$ cat config.mk
export PLATFORM = ihp-sg13g2
export DESIGN_NAME = counter_ctrl_unit
export DESIGN_NICKNAME = d
export VERILOG_FILES = /design/src/rtl/counter_ctrl_unit_pkg.sv /design/src/rtl/counter_ctrl_unit_btn_debounce.sv /design/src/rtl/counter_ctrl_unit.sv
export SDC_FILE = /design/constraint.sdc
export NUM_CORES = 1
export LEC_CHECK = 0
export BUFFER_PORTS_ARGS = -buffer_cell sg13g2_buf_2
export CAP_MARGIN = 5
export CORE_MARGIN = 35
export CORE_UTILIZATION = 45
export DETAILED_ROUTE_END_ITERATION = 6
export PLACE_DENSITY = 0.67
export SLEW_MARGIN = 10
export SYNTH_ARGS = -nofsm -noshare
export SYNTH_HDL_FRONTEND = slang
export SYNTH_SLANG_ARGS = --single-unit
$ cat constraint.sdc
create_clock -name clk -period 1.41 [get_ports clk]
set_input_delay 0.0705 -clock clk [delete_from_list [all_inputs] [get_ports clk]]
set_output_delay 0.0705 -clock clk [all_outputs]
set_load 0.1 [all_outputs]
$ cat src/rtl/counter_ctrl_unit_pkg.sv
// Shared types and helpers for the counter control stage: debounce state
// encoding and a constant-width helper for counter sizing.
package counter_ctrl_unit_pkg;

  typedef enum logic [2:0] {
    ST_IDLE         = 3'd0,
    ST_WAIT_PRESS   = 3'd1,
    ST_PRESSED      = 3'd2,
    ST_HELD         = 3'd3,
    ST_WAIT_RELEASE = 3'd4
  } db_state_e;

  // Bits needed to hold 0..v-1; never less than one bit.
  function automatic int unsigned clog2(input int unsigned v);
    int unsigned r;
    r = 0;
    for (int unsigned i = 0; i < 32; i++) begin
      if (((v - 1) >> i) != 0) r = i + 1;
    end
    return (r == 0) ? 1 : r;
  endfunction

endpackage

$ cat src/rtl/counter_ctrl_unit_btn_debounce.sv
// Push-button conditioner: multi-stage synchronizer followed by a press/release
// debounce FSM that emits one pulse per accepted press.
module btn_debounce
  import counter_ctrl_unit_pkg::*;
#(
  parameter int unsigned SYNC_STAGES = 2,
  parameter int unsigned DB_CYCLES   = 500_000
) (
  input  logic clk,
  input  logic rst,
  input  logic btn_raw,
  output logic press_pulse
);

  localparam int unsigned CW = clog2(DB_CYCLES);
  localparam logic [CW-1:0] CNT_LAST = CW'(DB_CYCLES - 1);

  logic [SYNC_STAGES-1:0] sync_q, sync_d;
  db_state_e              state_q, state_d;
  logic [CW-1:0]          cnt_q, cnt_d;
  logic                   btn_s;

  assign btn_s = sync_q[SYNC_STAGES-1];

  always_comb begin
    sync_d  = {sync_q[SYNC_STAGES-2:0], btn_raw};
    state_d = state_q;
    cnt_d   = cnt_q;
    case (state_q)
      ST_IDLE: begin
        if (btn_s) begin
          state_d = ST_WAIT_PRESS;
          cnt_d   = '0;
        end
      end
      ST_WAIT_PRESS: begin
        if (!btn_s)                state_d = ST_IDLE;
        else if (cnt_q == CNT_LAST) state_d = ST_PRESSED;
        else                       cnt_d   = cnt_q + CW'(1);
      end
      ST_PRESSED: state_d = ST_HELD;
      ST_HELD: begin
        if (!btn_s) begin
          state_d = ST_WAIT_RELEASE;
          cnt_d   = '0;
        end
      end
      ST_WAIT_RELEASE: begin
        if (btn_s)                 state_d = ST_HELD;
        else if (cnt_q == CNT_LAST) state_d = ST_IDLE;
        else                       cnt_d   = cnt_q + CW'(1);
      end
      default: state_d = ST_IDLE;
    endcase
  end

  always_ff @(posedge clk) begin
    if (rst) begin
      sync_q  <= '0;
      state_q <= ST_IDLE;
      cnt_q   <= '0;
    end else begin
      sync_q  <= sync_d;
      state_q <= state_d;
      cnt_q   <= cnt_d;
    end
  end

  // Pure state decode: one cycle wide, no path from btn_raw.
  assign press_pulse = (state_q == ST_PRESSED);

endmodule

$ cat src/rtl/counter_ctrl_unit.sv
// Control stage for the 4-bit counter: prescaled count-enable tick, button
// driven direction toggle and clear strobe, all as registered outputs.
module counter_ctrl_unit
  import counter_ctrl_unit_pkg::*;
#(
  parameter int unsigned TICK_DIV    = 50_000_000,
  parameter int unsigned DB_CYCLES   = 500_000,
  parameter int unsigned SYNC_STAGES = 2
) (
  input  logic clk,
  input  logic rst,
  input  logic btn_dir,
  input  logic btn_clr,
  input  logic sw_run,
  output logic cnt_en,
  output logic cnt_up,
  output logic cnt_clr
);

  localparam int unsigned PW = clog2(TICK_DIV);
  localparam logic [PW-1:0] PRESC_LAST = PW'(TICK_DIV - 1);

  logic                   dir_pulse, clr_pulse, run_s;
  logic [SYNC_STAGES-1:0] run_sync_q, run_sync_d;
  logic [PW-1:0]          presc_q, presc_d;
  logic                   en_q, en_d, up_q, up_d, clr_q, clr_d;

  btn_debounce #(.SYNC_STAGES(SYNC_STAGES), .DB_CYCLES(DB_CYCLES)) u_db_dir (
    .clk         (clk),
    .rst         (rst),
    .btn_raw     (btn_dir),
    .press_pulse (dir_pulse)
  );

  btn_debounce #(.SYNC_STAGES(SYNC_STAGES), .DB_CYCLES(DB_CYCLES)) u_db_clr (
    .clk         (clk),
    .rst         (rst),
    .btn_raw     (btn_clr),
    .press_pulse (clr_pulse)
  );

  assign run_s = run_sync_q[SYNC_STAGES-1];

  // Clear outranks the tick; a paused prescaler holds its value.
  always_comb begin
    run_sync_d = {run_sync_q[SYNC_STAGES-2:0], sw_run};
    presc_d    = presc_q;
    en_d       = 1'b0;
    clr_d      = 1'b0;
    up_d       = dir_pulse ? ~up_q : up_q;
    if (clr_pulse) begin
      clr_d   = 1'b1;
      presc_d = '0;
    end else if (run_s) begin
      if (presc_q == PRESC_LAST) begin
        presc_d = '0;
        en_d    = 1'b1;
      end else begin
        presc_d = presc_q + PW'(1);
      end
    end
  end

  always_ff @(posedge clk) begin
    if (rst) begin
      run_sync_q <= '0;
      presc_q    <= '0;
      en_q       <= 1'b0;
      up_q       <= 1'b1;
      clr_q      <= 1'b0;
    end else begin
      run_sync_q <= run_sync_d;
      presc_q    <= presc_d;
      en_q       <= en_d;
      up_q       <= up_d;
      clr_q      <= clr_d;
    end
  end

  assign cnt_en  = en_q;
  assign cnt_up  = up_q;
  assign cnt_clr = clr_q;

endmodule

==> results of run 1 <==
[worst max path at each step]
stage | start | end | depth (start not counted)
floorplan | presc_q[0]$_SDFFE_PP0P_ | presc_q[25]$_SDFFE_PP0P_ | 7
global placement | u_db_dir.cnt_q[7]$_SDFFE_PP0P_ | u_db_dir.cnt_q[18]$_SDFFE_PP0P_ | 5
detailed placement | u_db_dir.cnt_q[7]$_SDFFE_PP0P_ | u_db_dir.cnt_q[18]$_SDFFE_PP0P_ | 5
CTS | u_db_dir.cnt_q[7]$_SDFFE_PP0P_ | u_db_dir.cnt_q[18]$_SDFFE_PP0P_ | 5
global route | u_db_dir.sync_q[1]$_SDFF_PP0_ | u_db_dir.cnt_q[4]$_SDFFE_PP0P_ | 5
finish | u_db_dir.sync_q[1]$_SDFF_PP0_ | u_db_dir.cnt_q[4]$_SDFFE_PP0P_ | 5
[per-layer routing]
layer | vias to the layer above | global-route usage [%] | part of all wire (%)
Metal5 | - | 0 | 0
Metal4 | 0 | 0 | 1.6
Metal3 | 54 | 6.68 | 43
Metal2 | 1522 | 9.89 | 55
Metal1 | 2001 | - | -
[repair_timing]
action,4_1_cts,5_1_grt
hold buffers,4,0
gates resized for setup,0,4
endpoints found under the hold margin,7,0
setup buffers,0,6
endpoints found under the setup margin,0,16
[worst max-delay path, delay by kind of cell (launching register included)]
kind | cells | cell delay (ns)
DFF | 1 | 0.26
muxes | 1 | 0.20
and+or+nand+nor | 3 | 0.57
AOI/OAI and AO/OA | 1 | 0.17
[Yosys cell counts (all sizes together)]
cell type  instances  area share [%]
or4                9             1.6
dfrbpq            79              47
buf               33             4.1
and2              21             2.3
nand4             26             3.4
mux2              19             4.2
nor2              72             6.5
tiehi              1           0.088
nor4              18             2.8
nand2b            11             1.2
or3                8             1.2
inv               27             1.8
xor2              17             3.0
a21o               6            0.93
and4               4            0.71
and3               3            0.46
nand2             31             2.7
a21oi             19             2.2
nor3              30             3.5
nand3b             2            0.31
o21ai             26             2.9
xnor2             11             1.9
nor2b             10             1.1
or2                5            0.55
nand3             21             2.3
a22oi              7            0.93
[metrics by stage]
step	hold slack [ns]	total power [uW]	std cells	worst slack (ns)
after floorplan	0.161	3210	594	0.189
after global placement	0.225	3230	606	0.0303
after detailed placement	0.229	3240	606	0.0200
after CTS	0.247	4690	628	0.00143
after global routing	0.254	4790	634	-0.00689
final	0.260	4640	634	0.0859
[sequential cells by signal, indices dropped and copies added, names as in the netlist]
name / count
cnt_clr: 1
cnt_en: 1
cnt_up: 1
presc_q: 26
run_sync_q: 2
u_db_clr.cnt_q: 19
u_db_clr.state_q: 3
u_db_clr.sync_q: 2
u_db_dir.cnt_q: 19
u_db_dir.state_q: 3
u_db_dir.sync_q: 2
[area by class of cell]
cell class	instances	area, sq um	share of cell area [%]
clock buffers	17	392	4.20
clock inverters	1	5.44	0.0584
inverters	27	147	1.58
multi-input cells	376	3880	41.6
flip-flops and latches	79	3870	41.5
tie cells	79	573	6.15
repair buffers	55	455	4.89
[report_power, final]
group	switching (uW)	internal [uW]	total, uW
Combinational	97.3	46.1	143
Clock	569	856	1430
Sequential	15.6	3060	3070
[cell families after synthesis]
kind of cell	share of synthesized area, %
other	0.0885
and+or+nand+nor	30.8
DFF	47.2
AOI/OAI and AO/OA	6.96
muxes	4.20
buffers and inverters	5.86
xor gates and xnor gates	4.95
==> impl_metrics.csv, run 1 <==
group,metric,value,unit
sta,slew_viol_final,0,
final_layout,layout_common_cells,"dfrbpq_1 (79), tiehi (79), nor2_1 (70)",
final_layout,final_util,53.8,%
sta,finalSetupTns,0,ns
run_status,violations,"max-fanout violations",
global_routing,grt_pass1_wl,20.7,mm
worst_setup_path,path_class,"register to register",
clock_network,clkTransAtPathRegs,0.03,ns
worst_hold_path,min_to,"run_sync_q[1]$_SDFF_PP0_",
clock_network,cts.htree.levels,4,
synth,synth_seq_cells,79,
sta,fin_crit,1.32,ns
placement,hpwl,9.41,mm
synth,synthesis.area,8200,sq um
power_and_ir_drop,peakVddDrop,0.00800,V
sta,tightest_slew,0.356,ns
final_layout,diodes,0,
floorplan,core,17300,sq um
synth,ys_types,33,
worst_setup_path,cp_data_arrival_time,1.54,ns
clock_network,cts_tree,"built",
global_routing,grt_antenna_before_repair,0,
worst_setup_path,cpPeakStageDelay,0.26,ns
worst_setup_path,worst-r2r-cell-count,5,
route,ant_nets,0,
global_routing,grtUsageTotal,4.07,%
worst_setup_path,required,1.62,ns
sta,finalHoldViolations,0,
route,wl_metal3,5.39,mm
floorplan,die_h,205,microns
run_status,status,"complete, but fails checks",
worst_setup_path,rr_endpoint,"u_db_dir.cnt_q[4]$_SDFFE_PP0P_",
route,drtPass1Iterations,4,
sta,rsz0062_at_grt,"yes",
worst_setup_path,path_cells,"nor2b_1, a22oi_1, and4_1, nor4_1, mux2_1",
route,wl_metal4,193,microns
global_routing,grt.overflow.total,0,
placement,port_buffers,7,
final_layout,area_growth_syn_to_layout,13.6,%
final_layout,fillCellCount,982,
worst_hold_path,holdPathStages,1,
worst_setup_path,r2r_start,"u_db_dir.sync_q[1]$_SDFF_PP0_",
synth,postSynthAreaPerCell,15.9,sq um
clock_network,cts_sinks,79,
worst_hold_path,hold_start,"run_sync_q[0]$_SDFF_PP0_",
floorplan,rows,34,
worst_setup_path,worstSetupEndpointType,"register",
worst_hold_path,hold_path_class,"register to register",
placement,dpl_cell_area,8780,sq um
floorplan,taps,0,
clock_network,clock_latency,0.34,ns
global_routing,grt_max_degree,17,
global_routing,grt_pass1_vias,3660,
clock_network,cts_buffers,17,
final_layout,drive_gt1_share,6.47,%
worst_setup_path,start_kind,"register",
sta,max_freq,755,MHz
sta,drv_fanout,1,
worst_setup_path,slowest_stage,"dfrbpq_1",
floorplan,start_util,47.3,%
route,drc,0,
route,drt_iter0_drc,134,
worst_setup_path,rrSetupSlack,0.09,ns
worst_setup_path,cp_max_fo,8,
route,wl_metal2,6.84,mm
clock_network,cts_root_buf,"buf_4",
synth,yosys_warnings,1,
power_and_ir_drop,power_density,498,nW/um^2
placement,gp_congestion,0.466,
route,vias,3577,
floorplan,fp.dieArea,42000,sq um
final_layout,design_area,9320,sq um
floorplan,ios,8,
flow_run,maxCapViolCount,0,
sta,relSlewSlack,85.8,%
clock_network,clockBufferDepth,2,
final_layout,nets,640,
synth,syn_inst,516,
route,routed_via_density,5.64,
sta,fin_crit_sh,93.9,%
power_and_ir_drop,leakage,0.536,uW
sta,setup_violations,0,
floorplan,die_w,205,microns
route,routed_wl,12.4,mm
route,routedWlPerCell,19.6,microns
synth,seq_area_frac_synth,47.2,%
sta,skew,0.00765,ns
No activity file was read; power rests on OpenSTA's default activity.
==> inputs of run 2 (changes only) <==
GPL_ROUTABILITY_DRIVEN = 0   (was default)
GPL_TIMING_DRIVEN = 0   (was default)
PLACE_DENSITY = 0.74   (was 0.67)
==> run 2 against run 1 <==
Effect of this change: the run still ends with max-fanout violations unresolved; worst hold slack lost 0.16 ns; count of clock-buffer cells in the layout unchanged; critical path type unchanged; die area unchanged; utilization rose by 2.5 points.
==> impl_metrics.csv, run 2 (synthesis gave the netlist of run 1 again) <==
group,metric,value,unit
run_status,status,"complete, but fails checks",
run_status,violations,"max-fanout violations",
sta,setup_slack,0.0573,ns
sta,hold_slack,0.0986,ns
global_routing,grt_pass1_wl,21.7,mm
clock_network,cts_tree,"built",
worst_hold_path,hold_path_class,"input port to register",
worst_setup_path,required,1.60,ns
power_and_ir_drop,p_int,3980,uW
clock_network,cts.htree.levels,4,
worst_setup_path,cpMostUsedCell,"buf_2",
power_and_ir_drop,pwr-share-clk,30.5,%
power_and_ir_drop,leakage,0.515,uW
sta,drv_fanout,1,
final_layout,nets,659,
route,routed_via_density,5.83,
route,routedWlPerCell,20.2,microns
floorplan,rows,34,
route,drt_iter0_drc,256,
sta,skew,0.00551,ns
sta,finalSetupTns,0,ns
route,wl_metal4,570,microns
final_layout,drive_gt1_share,13.8,%
final_layout,area_growth_syn_to_layout,18.8,%
final_layout,diodes,0,
floorplan,die_h,205,microns
worst_setup_path,cpLargestDelayFamily,"buffers and inverters",
placement,post-place-ws,-0.117,ns
worst_setup_path,rrSetupSlack,0.06,ns
worst_setup_path,cp_data_arrival_time,1.54,ns
power_and_ir_drop,power_density,479,nW/um^2
global_routing,grt.overflow.total,0,
clock_network,clkTransAtPathRegs,0.03,ns
clock_network,clockBufferDepth,2,
power_and_ir_drop,pwr-share-comb,3.8,%
worst_setup_path,cp_max_fo,8,
final_layout,fillCellCount,962,
power_and_ir_drop,seqPwrFrac,65.8,%
worst_setup_path,cpPeakStageDelay,0.17,ns
clock_network,cts_root_buf,"buf_4",
floorplan,die_w,205,microns
power_and_ir_drop,switching_share,14.8,%
power_and_ir_drop,power.switching,692,uW
power_and_ir_drop,peakVddDrop,0.0152,V
worst_setup_path,start_kind,"register",
clock_network,cts_buffers,17,
final_layout,regMostFlops,"presc_q",
floorplan,fp.dieArea,42000,sq um
flow_run,maxCapViolCount,0,
route,drc,0,
sta,setup_violations,0,
placement,port_buffers,6,
sta,fin_crit,1.35,ns
worst_setup_path,slowest_stage,"dfrbpq_1",
sta,finalHoldViolations,0,
sta,slew_viol_final,0,
floorplan,taps,0,
global_routing,grt_pass1_vias,3803,
worst_setup_path,path_cells,"buf_2, buf_2, and2_1, a22oi_1, buf_2, and4_1, buf_1, nor3_1, a22oi_1",
final_layout,reg_top3,"presc_q: 26 flops, u_db_clr.cnt_q: 19 flops, u_db_dir.cnt_q: 19 flops",
route,routed_wl,13.2,mm
worst_setup_path,path_class,"register to register",
sta,relSlewSlack,87.6,%
global_routing,grtUsageTotal,4.20,%
sta,tightest_slew,0.311,ns
route,ant_nets,0,
final_layout,largest_reg_flops,26,
final_layout,layout_common_cells,"dfrbpq_1 (79), tiehi (79), nor2_1 (69)",
global_routing,grt_max_degree,17,
placement,hpwl,9.43,mm
route,vias,3807,
route,wl_metal3,5.63,mm
route,wl_metal2,6.96,mm
floorplan,start_util,47.3,%
sta,max_freq,739,MHz
worst_setup_path,worstSetupEndpointType,"register",
clock_network,cts_sinks,79,
worst_setup_path,crit_buf_inv,4,
floorplan,core,17300,sq um
sta,fin_crit_sh,95.9,%
clock_network,clock_latency,0.33,ns
route,top_layer_used,"Metal4",
route,drtPass1Iterations,4,
floorplan,ios,8,
global_routing,grt_antenna_before_repair,0,
==> run 2: changes by cell type in the layout (fill, tap and decap cells not counted), sizes merged <==
cell	previous run	this run
buf	68	88
dlygate4sd3	4	3
==> run 2: final timing paths <==
check                           cells past startpoint                         endpoint                             start
worst max register to register                      9  u_db_dir.cnt_q[12]$_SDFFE_PP0P_  u_db_dir.state_q[1]$_SDFFE_PP0P_
worst max-delay path                                9  u_db_dir.cnt_q[12]$_SDFFE_PP0P_  u_db_dir.state_q[1]$_SDFFE_PP0P_
worst min-delay path                                3               cnt_clr$_SDFF_PP0_                               rst
worst min register to register                      1    u_db_clr.sync_q[1]$_SDFF_PP0_     u_db_clr.sync_q[0]$_SDFF_PP0_
==> run 2: final cells by class <==
| type | instances | area (sq um) | share of cell area [%] |
|---|---|---|---|
| buffer | 32 | 337 | 3.46 |
| clock buffer | 17 | 392 | 4.02 |
| clock inverter | 1 | 5.44 | 0.0558 |
| inverter | 27 | 147 | 1.51 |
| multi-input combinational | 376 | 4000 | 41.0 |
| sequential | 79 | 3870 | 39.7 |
| tie | 79 | 573 | 5.88 |
| timing repair buffer | 42 | 423 | 4.34 |
==> run 2: what timing repair did <==
action,4_1_cts,5_1_grt
hold buffers,3,0
hold endpoints to repair,3,0
endpoints found under the setup margin,30,40
gates resized for setup,12,32
pin swaps,1,11
setup buffers,5,13
==> run 2: worst min-delay path: cells and delay by family <==
kind	cells	cell delay, ns
buffers and inverters	2	0.25
and+or+nand+nor	1	0.07
==> run 2: power by group through the flow <==
stage               Sequential [uW]  Clock (uW)  Combinational, uW
floorplan                      3100           0                108
global placement               3100           0                134
detailed placement             3100           0                147
CTS                            3070        1470                157
global route                   3070        1550                197
finish                         3070        1420                176
==> run 2: per-layer routing <==
metal / GRT usage, % / vias up
Metal1: - / 2034
Metal5: 0 / -
Metal2: 10.1 / 1657
Metal3: 6.92 / 116
Metal4: 0.0412 / 0
==> run 2: stage by stage <==
| stage | std cells | util (%) | total power [uW] | area [sq um] |
|---|---|---|---|---|
| floorplan | 594 | - | 3210 | 8770 |
| global placement | 600 | 50.9 | 3230 | 8830 |
| detailed placement | 615 | 51.5 | 3250 | 8930 |
| CTS | 641 | 54.6 | 4700 | 9470 |
| global route | 653 | 56.2 | 4820 | 9750 |
| finish | 653 | 56.2 | 4670 | 9750 |
